$ cat src/rtl/settings_bank.sv
// settings_bank: double-buffered settings register file with read-only status words and sequenced default restore
module settings_bank #(
  parameter int MEMORY_WIDTH = 32,
  parameter int ROM_MEMORY_LENGTH = 16,
  parameter int RAM_MEMORY_LENGTH = 8,
  parameter logic [RAM_MEMORY_LENGTH*MEMORY_WIDTH-1:0] RAM_DEFAULTS = '0,
  localparam int ADDR_WIDTH = $clog2(ROM_MEMORY_LENGTH + RAM_MEMORY_LENGTH)
) (
  input  logic                                        clk,
  input  logic                                        rstb,
  input  logic                                        wen,
  input  logic                                        ren,
  input  logic [ADDR_WIDTH-1:0]                       addr,
  input  logic [MEMORY_WIDTH-1:0]                     data_in,
  output logic [MEMORY_WIDTH-1:0]                     data_out,
  output logic                                        rvalid,
  output logic                                        err,
  input  logic                                        commit,
  input  logic                                        restore,
  output logic                                        busy,
  output logic                                        pending,
  input  logic [ROM_MEMORY_LENGTH*MEMORY_WIDTH-1:0]   rom_data,
  output logic [RAM_MEMORY_LENGTH*MEMORY_WIDTH-1:0]   ram_data_out
);
  localparam int IW = RAM_MEMORY_LENGTH > 1 ? $clog2(RAM_MEMORY_LENGTH) : 1;
  typedef enum logic [1:0] {IDLE, RESTORE, APPLY} state_t;
  state_t state, state_n;
  logic [IW-1:0] idx, idx_n;
  logic [MEMORY_WIDTH-1:0] shadow [RAM_MEMORY_LENGTH];
  logic [MEMORY_WIDTH-1:0] active [RAM_MEMORY_LENGTH];
  logic [MEMORY_WIDTH-1:0] rd_word;
  logic is_rom, is_ram, do_write, do_commit, do_apply, err_n;
  int a;
  assign a = int'(addr);
  assign is_rom = a < ROM_MEMORY_LENGTH;
  assign is_ram = a >= ROM_MEMORY_LENGTH && a < ROM_MEMORY_LENGTH + RAM_MEMORY_LENGTH;
  assign busy = state != IDLE;
  assign do_write = wen && !busy && is_ram;
  assign do_commit = commit && !busy && !restore;
  assign do_apply = state == APPLY;
  assign err_n = (wen && (busy || !is_ram)) || (ren && !is_rom && !is_ram) ||
                 (busy && (commit || restore)) || (!busy && commit && restore);
  for (genvar g = 0; g < RAM_MEMORY_LENGTH; g++) begin : g_out
    assign ram_data_out[g*MEMORY_WIDTH +: MEMORY_WIDTH] = active[g];
  end
  // RAM reads see shadow before this cycle's write lands
  always_comb begin
    rd_word = '0;
    for (int i = 0; i < ROM_MEMORY_LENGTH; i++)
      if (a == i) rd_word = rom_data[i*MEMORY_WIDTH +: MEMORY_WIDTH];
    for (int i = 0; i < RAM_MEMORY_LENGTH; i++)
      if (a == ROM_MEMORY_LENGTH + i) rd_word = shadow[i];
  end
  always_comb begin
    state_n = state;
    idx_n = idx;
    case (state)
      IDLE: if (restore) begin
        state_n = RESTORE;
        idx_n = '0;
      end
      RESTORE: if (int'(idx) == RAM_MEMORY_LENGTH - 1) state_n = APPLY;
               else idx_n = idx + 1'b1;
      default: state_n = IDLE;
    endcase
  end
  always_ff @(posedge clk) begin
    if (!rstb) begin
      state <= IDLE;
      idx <= '0;
      data_out <= '0;
      rvalid <= 1'b0;
      err <= 1'b0;
      pending <= 1'b0;
      for (int i = 0; i < RAM_MEMORY_LENGTH; i++) begin
        shadow[i] <= RAM_DEFAULTS[i*MEMORY_WIDTH +: MEMORY_WIDTH];
        active[i] <= RAM_DEFAULTS[i*MEMORY_WIDTH +: MEMORY_WIDTH];
      end
    end else begin
      state <= state_n;
      idx <= idx_n;
      rvalid <= ren;
      if (ren) data_out <= rd_word;
      err <= err_n;
      pending <= do_write ? 1'b1 : (do_commit || do_apply) ? 1'b0 : pending;
      for (int i = 0; i < RAM_MEMORY_LENGTH; i++) begin
        if (do_commit || do_apply) active[i] <= shadow[i];
        if (state == RESTORE && int'(idx) == i) shadow[i] <= RAM_DEFAULTS[i*MEMORY_WIDTH +: MEMORY_WIDTH];
        else if (do_write && a == ROM_MEMORY_LENGTH + i) shadow[i] <= data_in;
      end
    end
  end
endmodule

$ cat config.mk
export PLATFORM = asap7
export DESIGN_NAME = settings_bank
export DESIGN_NICKNAME = d
export VERILOG_FILES = /design/src/rtl/settings_bank.sv
export SDC_FILE = /design/constraint.sdc
export NUM_CORES = 1
export LEC_CHECK = 0
export BUFFER_PORTS_ARGS = -buffer_cell BUFx3_ASAP7_75t_R
export CAP_MARGIN = 15
export CORE_UTILIZATION = 54
export CORNER = TC
export CTS_CLUSTER_SIZE = 24
export DETAILED_ROUTE_END_ITERATION = 7
export PLACE_DENSITY = 0.88
export SETUP_SLACK_MARGIN = 5.0
export SYNTH_ARGS = -nofsm -noshare
export SYNTH_HDL_FRONTEND = slang
export SYNTH_SLANG_ARGS = --single-unit
$ cat constraint.sdc
# times in ps, capacitances in fF
create_clock -name clk -period 396 [get_ports clk]
set_clock_uncertainty 15 [all_clocks]
set_input_delay 59.4 -clock clk [delete_from_list [all_inputs] [get_ports clk]]
set_output_delay 59.4 -clock clk [all_outputs]
set_load 2 [all_outputs]
$ cat asap7_excerpts/config.mk
# Some lines of asap7/config.mk
# The design's config.mk overrides what is set with ?=.
export DONT_USE_CELLS          = *x1p*_ASAP7* *xp*_ASAP7*
export DONT_USE_CELLS          += SDF* ICG*
export MIN_ROUTING_LAYER       ?= M2
export MIN_CLK_ROUTING_LAYER   ?= M4
export MAX_ROUTING_LAYER       ?= M7
$ cat asap7_excerpts/tech.lef
# Some lines of asap7/lef/asap7_tech_1x_201209.lef
LAYER M2
  TYPE ROUTING ;
  DIRECTION HORIZONTAL ;
  WIDTH 0.018 ;
  PITCH 0.045 0.036 ;
END M2
LAYER M3
  TYPE ROUTING ;
  DIRECTION VERTICAL ;
  PITCH 0.036 ;
  WIDTH 0.018 ;
END M3
LAYER M4
  TYPE ROUTING ;
  DIRECTION HORIZONTAL ;
  PITCH 0.048 ;
  WIDTH 0.024 ;
END M4
LAYER M5
  TYPE ROUTING ;
  DIRECTION VERTICAL ;
  PITCH 0.048 ;
  WIDTH 0.024 ;
END M5
LAYER M6
  TYPE ROUTING ;
  DIRECTION HORIZONTAL ;
  PITCH 0.064 ;
  WIDTH 0.032 ;
END M6
LAYER M7
  TYPE ROUTING ;
  DIRECTION VERTICAL ;
  PITCH 0.064 ;
  WIDTH 0.032 ;
  TYPE ROUTING ;
  DIRECTION VERTICAL ;
END M7
# Some lines of asap7/lef/asap7sc7p5t_28_R_1x_220121a.lef
SITE asap7sc7p5t
  CLASS CORE ;
  SIZE 0.054 BY 0.270 ;
END asap7sc7p5t
$ cat asap7_excerpts/setRC.tcl
# Some lines of asap7/setRC.tcl
# kohm/um and fF/um, for estimates until the routed wires are extracted.
set_layer_rc -layer M2 -resistance 4.62311E-02 -capacitance 1.84542E-01
set_layer_rc -layer M3 -resistance 3.63251E-02 -capacitance 1.53955E-01
set_layer_rc -layer M4 -resistance 2.03083E-02 -capacitance 1.89434E-01
set_layer_rc -layer M5 -resistance 1.93005E-02 -capacitance 1.71593E-01
set_layer_rc -layer M6 -resistance 1.18619E-02 -capacitance 1.76146E-01
set_layer_rc -layer M7 -resistance 1.25311E-02 -capacitance 1.47030E-01
set_wire_rc -signal -resistance 3.23151E-02 -capacitance 1.73323E-01
set_wire_rc -clock -resistance 5.13971E-02 -capacitance 1.44549E-01
$ cat asap7_excerpts/cells.lib
/* Excerpt of the cell library that the flow read, with its values unchanged. Cells: for some kinds
   of gate, the type with the most instances after synthesis of the first run. It also covers part
   of the worst setup path after synthesis of the first run. Delay tables are given for some arcs of
   that path. Of an arc's conditions, only those that set its delay on the path are kept. Further
   tables are examples, with their first few index points only. All files have the units and
   conditions of the first. Everything else is left out. */
/* asap7/lib/NLDM/asap7sc7p5t_AO_RVT_TT_nldm_211120.lib.gz */
library (asap7sc7p5t_AO_RVT_TT_nldm_211120) {
  delay_model : table_lookup;
  capacitive_load_unit (1,ff);
  leakage_power_unit : "1pW";
  time_unit : "1ps";
  voltage_unit : "1V";
  input_threshold_pct_fall : 50;
  input_threshold_pct_rise : 50;
  nom_temperature : 25;
  nom_voltage : 0.7;
  output_threshold_pct_fall : 50;
  output_threshold_pct_rise : 50;
  slew_lower_threshold_pct_fall : 10;
  slew_lower_threshold_pct_rise : 10;
  slew_upper_threshold_pct_fall : 90;
  slew_upper_threshold_pct_rise : 90;
  operating_conditions (PVT_0P7V_25C) {
    process : 1;
    temperature : 25;
    voltage : 0.7;
  }
  cell (AO21x1_ASAP7_75t_R) {
    area : 0.08748;
    leakage_power () {
      value : 121.333;
    }
    pin (Y) {
      direction : output;
      function : "(A1 * A2) + (B)";
    }
    pin (A1) {
      direction : input;
      capacitance : 0.556025;
    }
    pin (A2) {
      direction : input;
      capacitance : 0.57002;
    }
    pin (B) {
      direction : input;
      capacitance : 0.570737;
    }
  }
}
/* asap7/lib/NLDM/asap7sc7p5t_INVBUF_RVT_TT_nldm_220122.lib.gz */
library (asap7sc7p5t_INVBUF_RVT_TT_nldm_211120) {
  lu_table_template (delay_template_7x7_x1) {
    variable_1 : input_net_transition;
    variable_2 : total_output_net_capacitance;
  }
  cell (BUFx3_ASAP7_75t_R) {
    area : 0.08748;
    pin (Y) {
      direction : output;
      function : "A";
      timing () {
        related_pin : "A";
        timing_sense : positive_unate;
        timing_type : combinational;
        cell_fall (delay_template_7x7_x1) {
          index_1 ("5, 10, 20, 40, 80, 160, 320");
          index_2 ("1.44, 2.88, 5.76, 11.52, 23.04, 46.08, 92.16");
          values ( \
            "16.6395, 18.8667, 22.6254, 29.2754, 41.9648, 67.0208, 116.975", \
            "18.3329, 20.5664, 24.3236, 30.9962, 43.6936, 68.7655, 118.733", \
            "22.0225, 24.2364, 27.9728, 34.4761, 47.1618, 72.2073, 122.171", \
            "28.2286, 30.5576, 34.4179, 41.1153, 53.6814, 78.6843, 128.637", \
            "36.802, 39.3076, 43.3931, 50.3196, 63.009, 88.0221, 137.98", \
            "48.5232, 51.374, 55.7983, 62.9923, 75.8811, 100.929, 150.946", \
            "64.3952, 67.6884, 72.6856, 80.5673, 93.6845, 118.575, 168.232" \
          );
        }
      }
    }
    pin (A) {
      direction : input;
      capacitance : 0.62959;
    }
  }
  cell (INVx1_ASAP7_75t_R) {
    area : 0.04374;
    leakage_power () {
      value : 51.1588;
    }
    pin (Y) {
      direction : output;
      function : "!A";
    }
    pin (A) {
      direction : input;
      capacitance : 0.619928;
    }
  }
}
/* asap7/lib/NLDM/asap7sc7p5t_OA_RVT_TT_nldm_211120.lib.gz */
library (asap7sc7p5t_OA_RVT_TT_nldm_211120) {
  lu_table_template (delay_template_7x7_x1) {
    variable_1 : input_net_transition;
    variable_2 : total_output_net_capacitance;
  }
  power_lut_template (power_template_7x7_x1) {
    variable_1 : input_transition_time;
    variable_2 : total_output_net_capacitance;
  }
  cell (OA211x2_ASAP7_75t_R) {
    area : 0.11664;
    leakage_power () {
      value : 158.446;
    }
    pin (Y) {
      direction : output;
      function : "(A1 * B * C) + (A2 * B * C)";
      timing () {
        related_pin : "B";
        timing_sense : positive_unate;
        timing_type : combinational;
        when : "(A1 * A2 * C)";
        cell_fall (delay_template_7x7_x1) {
          index_1 ("5, 10, 20, 40, 80, 160, 320");
          index_2 ("1.44, 2.88, 5.76, 11.52, 23.04, 46.08, 92.16");
          values ( \
            "35.09, 39.0991, 45.5272, 56.2338, 75.6081, 113.393, 188.486", \
            "36.8354, 40.8781, 47.2683, 57.9714, 77.4708, 115.231, 190.341", \
            "40.1358, 44.159, 50.5925, 61.3056, 80.8182, 118.601, 193.693", \
            "47.7278, 51.6978, 58.1822, 68.9126, 88.4301, 126.244, 201.343", \
            "61.6576, 65.7377, 72.195, 82.9658, 102.491, 140.269, 215.308", \
            "82.877, 87.5061, 94.5731, 105.796, 125.486, 163.275, 238.28", \
            "113.474, 118.779, 126.622, 138.773, 158.961, 196.839, 271.905" \
          );
        }
      }
      internal_power () {
        related_pin : "C";
        when : "(!A1 * A2 * B)";
        rise_power (power_template_7x7_x1) {
          index_1 ("5, 10");
          index_2 ("1.44, 2.88, 5.76");
          values ( \
            "0.182451, 0.188444, 0.196101", \
            "0.18054, 0.186668, 0.194851" \
          );
        }
      }
    }
    pin (A1) {
      direction : input;
      capacitance : 0.488092;
    }
    pin (A2) {
      direction : input;
      capacitance : 0.516908;
    }
    pin (B) {
      direction : input;
      capacitance : 0.393812;
    }
    pin (C) {
      direction : input;
      capacitance : 0.404454;
    }
  }
}
/* asap7/lib/NLDM/asap7sc7p5t_SEQ_RVT_TT_nldm_220123.lib */
library (asap7sc7p5t_SEQ_RVT_TT_nldm_220123) {
  power_lut_template (passive_power_template_7x1) {
    variable_1 : input_transition_time;
  }
  cell (DFFHQNx1_ASAP7_75t_R) {
    area : 0.2916;
    leakage_power () {
      value : 229.737;
    }
    pin (QN) {
      direction : output;
      function : "IQN";
    }
    pin (CLK) {
      direction : input;
      capacitance : 0.474736;
      internal_power () {
        when : "(!D * !QN)";
        fall_power (passive_power_template_7x1) {
          index_1 ("5, 10");
          values ( \
            "0.573837, 0.570405" \
          );
        }
      }
    }
    pin (D) {
      direction : input;
      capacitance : 0.558822;
    }
    ff (IQN,IQNN) {
      clocked_on : "CLK";
      next_state : "!D";
    }
  }
}
The excerpt's cells in the synthesized netlist of the first run
- cells by type (cell type ; count ; area (um^2)):
    INVx1 ; 563 ; 24.626
    DFFHQNx1 ; 552 ; 160.963
    AO21x1 ; 396 ; 34.642
    OA211x2 ; 317 ; 36.975
    BUFx3 ; 14 ; 1.225
    other types (35) ; 1172 ; 130.272
    all cells ; 3014 ; 388.703

Slew, load and delay along the worst setup path after synthesis of the first run
OpenSTA, ideal clock, no wires.
- path kind: input port to flip-flop
- arrival at the input port: 59.4 ps
- arcs (cell type ; arc ; edges ; slew at the input (ps) ; output load (fF) ; cell delay (ps)):
    BUFx4f ; A to Y ; fall to fall ; 0.0 ; 5.61 ; 18.7
    BUFx3 ; A to Y ; fall to fall ; 14.0 ; 6.51 ; 26.7
    AND2x2 ; B to Y ; fall to fall ; 19.1 ; 3.07 ; 27.5
    BUFx3 ; A to Y ; fall to fall ; 15.3 ; 4.93 ; 25.2
    OA211x2 ; B to Y ; fall to fall ; 15.7 ; 0.48 ; 36.0
    AO221x1 ; C to Y ; fall to fall ; 12.3 ; 0.52 ; 30.1
    OA211x2 ; A2 to Y ; fall to fall ; 10.9 ; 0.55 ; 30.7
    OR3x1 ; B to Y ; fall to fall ; 12.5 ; 0.55 ; 28.3
    AO21x1 ; A1 to Y ; fall to fall ; 10.8 ; 0.49 ; 20.5
    OA211x2 ; A1 to Y ; fall to fall ; 8.4 ; 0.58 ; 30.2
    OA21x2 ; A2 to Y ; fall to fall ; 12.7 ; 0.56 ; 23.8
- data arrival time: 357.1 ps
- data required time: 375.3 ps
- slack: 18.2 ps

==> results.ini, run 1 <==
[sta]
drv_slew = 52
worst_slew_pin_slew_ps = 381
timing.fmax_ghz = 2.57
finalHoldWorstSlack_ps = 4.75
final_hold_viol_count = 0
timing.final.crit_share = 0.982
slew_headroom = -0.191
rsz0062_at_grt = no
setup_viol = 0
min_period_ps = 389

[floorplanning]
core_area_sq_um = 716
die_width_um = 28.8
die_y_um = 28.8
io_pins = 847
fp.dieArea_sq_um = 831
initial_core_util = 0.543
num_rows = 99

[placed_design]
hpwl_um = 13300
gp_congestion = 0.742
dp.cells = 3981
numPortBuffers = 846
placed_cell_area_sq_um = 466

[outcome]
violations = slew limit
run_status = finished with violations

[setup_path]
path_cells = INVx1 -> AO21x2 -> BUFx10 -> AO21x1 -> OA211x2
cp_data_required_time_ps = 469
cp-end-kind = flip-flop
critPathMaxStageDelay_ps = 76
worstPathMaxFanout = 159
crit_path_top_delay_cell = DFFHQNx1
crit_arrival_ps = 462
path_class = reg2reg
cp-start-kind = flip-flop

[global_routing]
grt_max_degree = 164
grt_usage = 0.230
grt_pass1_wl_um = 22400
grt-ovfl-total = 0
grt.m3_usage = 0.377
grt.busiest_layer = M2
grtUsagem4 = 0.212
use_m2 = 0.479
grt_pass1_vias = 31300

[clock_network]
clk_path_buf_depth = 3
cts.sinks = 552
tritoncts = built
cts_made_buffers = 28
path_clk_slew_ps = 20
clock_tree.root_cell = BUFx8
cts_resized = 0
clk_latency_ps = 108
cts-htree-levels = 1

[layout]
final_layout_size_suffix_gt1_frac = 0.444
num_antenna_cells = 0
final_cell_mix = 949 x BUFx3, 563 x INVx1, 551 x DFFHQNx1
stdcell_count = 4113
fin_nets = 4398
syn_to_final_growth_pct = 24.5
layout_commonest_cell = BUFx3
fin_area_sq_um = 484

[yosys]
seq_area_frac_synth = 0.414
synth.cell_area_sq_um = 389
synth-simple-area-share = 0.0498
synth-adder-area-share = 0.000338
synth-xor-area-share = 0
ys_warn_count = 1
synth_area_per_cell_sq_um = 0.129
synth_comb_area_leader = compound AO/OA/AOI/OAI gates
syn_inst = 3014
yosysTopAreaCell = DFFHQNx1
synth_top_area_share = 0.414
ys_ff_latch = 552
synth_nets = 3569
synth_compound_area_frac = 0.418
synth_cell_type_count = 40
synth_area_leaders = DFFHQNx1 41%, OA211x2 9.5%, AO22x1 9.0%

[route]
viasPerCell = 9.38
postRouteAntennaNets = 0
drtIter0Drc = 1318
vias = 38600
wl_um = 16900
drc_errors = 0
drt_pre_antenna_iters = 5
wl_per_cell_um = 4.11

[flow_run]
maxCapViolations = 0

[power_and_ir_drop]
p_leak_nw = 482
p_total_mw = 3.70
peakVddDrop_v = 0.00619
powerDensity_mw_per_mm2 = 7650

[hold_path]
hp-class = in2reg

## registers in the layout, summed over array words and instances, names as in the netlist
signal / cells
active: 256
data_out: 32
err: 1
idx: 3
pending: 1
rvalid: 1
shadow: 256
state: 2
## layout make-up
type / count / area (sq um)
repair buffers: 1082 / 96.7
multi-input cells: 1613 / 182
flip-flops and latches: 552 / 161
fillers: 3640 / 232
well taps: 248 / 7.23
inverters: 566 / 24.8
clock inverters: 2 / 0.146
clock buffers: 50 / 12.1
## where the power goes
group,switching (mW),internal (mW),total (mW),leakage [nW]
registers,0.0186,1.72,1.74,122
logic,0.360,0.392,0.753,341
clock network,0.577,0.632,1.21,18.6
## timing repair
item | CTS | global route
hold endpoints to repair | 262 | 5
setup buffers | 0 | 0
hold buffers | 73 | 7
## path summary, 6_finish.rpt
check / startpoint / end / slack, ps / cells past startpoint
setup / recovery: state[1] / active[1][127] / 7 / 5
hold / removal: rom_data[500] / data_out[20] / 5 / 5
setup reg to reg: state[1] / active[1][127] / 7 / 5
hold reg to reg: data_out[10] / data_out[10] / 49 / 1
## metal layers
metal	wire length, um	vias to the layer above	part of all wire
M6	58	6	0.0034
M5	1140	56	0.067
M3	6550	5482	0.39
M7	29	-	0.0017
M4	4600	970	0.27
M1	-	12500	-
M2	4520	19500	0.27
## worst max-delay path, delay by kind of cell (launching register included)
family          cells  cell delay [ps]
compound gates      3              129
flops               1               76
buf+inv             2               59
## synth_stat cells (all sizes together)
master / count
OR5: 8
NAND2: 27
OA211: 317
NOR2: 30
AOI22: 30
OAI21: 12
INV: 566
AND3: 34
AOI21: 6
AOI221: 16
AO22: 266
OAI22: 10
AND5: 1
AO21: 396
BUF: 283
OA22: 39
OR3: 45
OR2: 5
AND4: 15
NOR3: 1
AND2: 33
OA21: 126
MAJ: 1
AO222: 44
OA222: 6
AO32: 72
DFFHQN: 552
OR4: 11
AO221: 62
## cell families (layout without fill, tap and decap cells)
kind of cell,after synthesis,in the layout
DFF,552,552
AOI/OAI and AO/OA,1402,1402
and+or+nand+nor,210,210
buffers and inverters,849,1700
adders and majority gates,1,1
## stage by stage
| step | setup TNS, ps | setup slack [ps] | utilization |
|---|---|---|---|
| floorplan | 0 | 18.2 | - |
| global placement | -6.55 | -3.28 | 0.651 |
| detailed placement | -51.1 | -6.40 | 0.651 |
| CTS | 0 | 58.7 | 0.675 |
| global route | 0 | 21.8 | 0.676 |
| finish | 0 | 7.07 | 0.676 |
(Power assumes the default switching activity.)
==> inputs of run 2 (changes only) <==
REMOVE_ABC_BUFFERS = 1   (was not set)
==> run 2 against run 1 <==
- the run ends with slew limit, setup timing unresolved
- utilization grew 1.4 points
- sequential share of layout area shrank 0.66 points
- die area is the same
- fmax shrank 4.7%
- combinational power grew 2%
- via count grew 1.5%
- final cell count grew 2.0%
- largest cell class unchanged
- largest power group unchanged
- highest routed layer unchanged
==> results.ini, run 2 (synthesized netlist as in run 1, its figures left out) <==
[route]
drtIter0Drc = 1227
wl_um = 16900
wl_per_cell_um = 4.03
viasPerCell = 9.33
postRouteAntennaNets = 0
drt_pre_antenna_iters = 5
vias = 39100
drc_errors = 0

[power_and_ir_drop]
p_leak_nw = 501
p_total_mw = 3.81
powerDensity_mw_per_mm2 = 7710
peakVddDrop_v = 0.00402

[layout]
fin_nets = 4479
final_cell_mix = 983 x BUFx3, 562 x INVx1, 551 x DFFHQNx1
fillers = 3417
regArea_sq_um = 161
syn_to_final_growth_pct = 27.0
layout_commonest_cell = BUFx3
num_antenna_cells = 0
largestRegisters = active x256, shadow x256, data_out x32
final_layout_size_suffix_gt1_frac = 0.456
multi_input_area_sq_um = 182

[floorplanning]
die_width_um = 28.8
num_rows = 99
core_area_sq_um = 716
die_y_um = 28.8
io_pins = 847
fp.dieArea_sq_um = 831
initial_core_util = 0.543

[setup_path]
reg2reg_slack_ps = -12
cp_num_buf_inv = 2
critPathTopFamily = compound AO/OA/AOI/OAI gates
path_cells = INVx1 -> AO21x2 -> BUFx24 -> AO21x1 -> OA211x2
reg2reg_from = state[1]
cp-end-kind = flip-flop
crit_arrival_ps = 482
rr_endpoint = active[1][57]
worstPathMaxFanout = 177
path_class = reg2reg
critPathMaxStageDelay_ps = 67
cp_data_required_time_ps = 470
crit_path_top_delay_cell = DFFHQNx1
cp-start-kind = flip-flop
rr_worst_depth = 5

[sta]
worst_slew_pin_slew_ps = 372
timing.fmax_ghz = 2.45
final_hold_viol_count = 0
finalHoldWorstSlack_ps = 2.10
rsz0062_at_grt = no
fin_ws_ps = -12.2
min_period_ps = 408
fin_setup_tns_ps = -40.4
slew_headroom = -0.164
drv_slew = 103
setup_viol = 17
timing.final.crit_share = 1.03

[clock_network]
clk_latency_ps = 103
cts.sinks = 552
cts_made_buffers = 29
clk_path_buf_depth = 3
cts_resized = 0
tritoncts = built
clock_tree.root_cell = BUFx8
path_clk_slew_ps = 22
cts-htree-levels = 1

[hold_path]
hp-class = in2reg
worstHoldEndpoint = shadow[1][13]
min-delay-start = data_in[13]
min_path_cells = 4

[global_routing]
grt_max_degree = 178
grt_pass1_vias = 33700
grt_pass1_wl_um = 22700
grt-ovfl-total = 0
grt_usage = 0.231

[outcome]
run_status = finished with violations
violations = slew limit, setup timing

[placed_design]
post-place-ws_ps = -30.7
gp_congestion = 0.691
hpwl_um = 12800
numPortBuffers = 846

[flow_run]
maxCapViolations = 0

==> run 2: cell count changes in the layout (fill, tap and decap cells not counted), sizes merged <==
cell  change
BUF      +80
INV       +1
==> run 2: per-layer routing <==
layer,GRT usage,vias up,routed length (um)
M1,-,12700,-
M7,0.00552,-,56
M6,0.00670,20,86
M2,0.456,19900,4340
M5,0.106,73,1400
M4,0.127,1113,3550
M3,0.446,5348,7460
==> run 2: per-stage QoR <==
step,std cells,cell area (sq um),utilization
after global routing,4194,494,0.690
after global placement,4041,473,0.661
after detailed placement,4041,473,0.661
after floorplan,2731,368,-
final,4194,494,0.690
after CTS,4191,494,0.689
==> run 2: how the worst max path moves through the flow <==
stage,depth (start not counted),slack [ps],start,end
floorplan,4,-1643,state[1],active[0][0]
global placement,11,-27,addr[0],data_out[8]
detailed placement,11,-31,addr[0],data_out[24]
CTS,7,52,state[1],shadow[1][104]
global route,5,9,state[1],active[1][57]
finish,5,-12,state[1],active[1][57]
==> run 2: worst min-delay path, delay by kind of cell <==
family,cells,cell delay [ps]
buffers and inverters,3,56
AOI/OAI and AO/OA,1,22
==> run 2: area by class of cell <==
class / count / share of cell area
clock buffer: 50 / 0.0268
clock inverter: 3 / 0.000502
inverter: 566 / 0.0503
multi-input combinational: 1613 / 0.368
sequential: 552 / 0.326
tap: 248 / 0.0146
timing repair buffer: 1162 / 0.213
==> run 2: what timing repair did <==
item / in CTS / in global routing
hold endpoints to repair: 264 / 2
setup buffers: 0 / 1
hold buffers: 97 / 2
endpoints found under the setup margin: 0 / 14
==> run 2: report_power, final <==
group          internal (mW)  total, mW  switching (mW)
clock                  0.704       1.30           0.591
combinational          0.405      0.771           0.366
sequential              1.72       1.74          0.0191
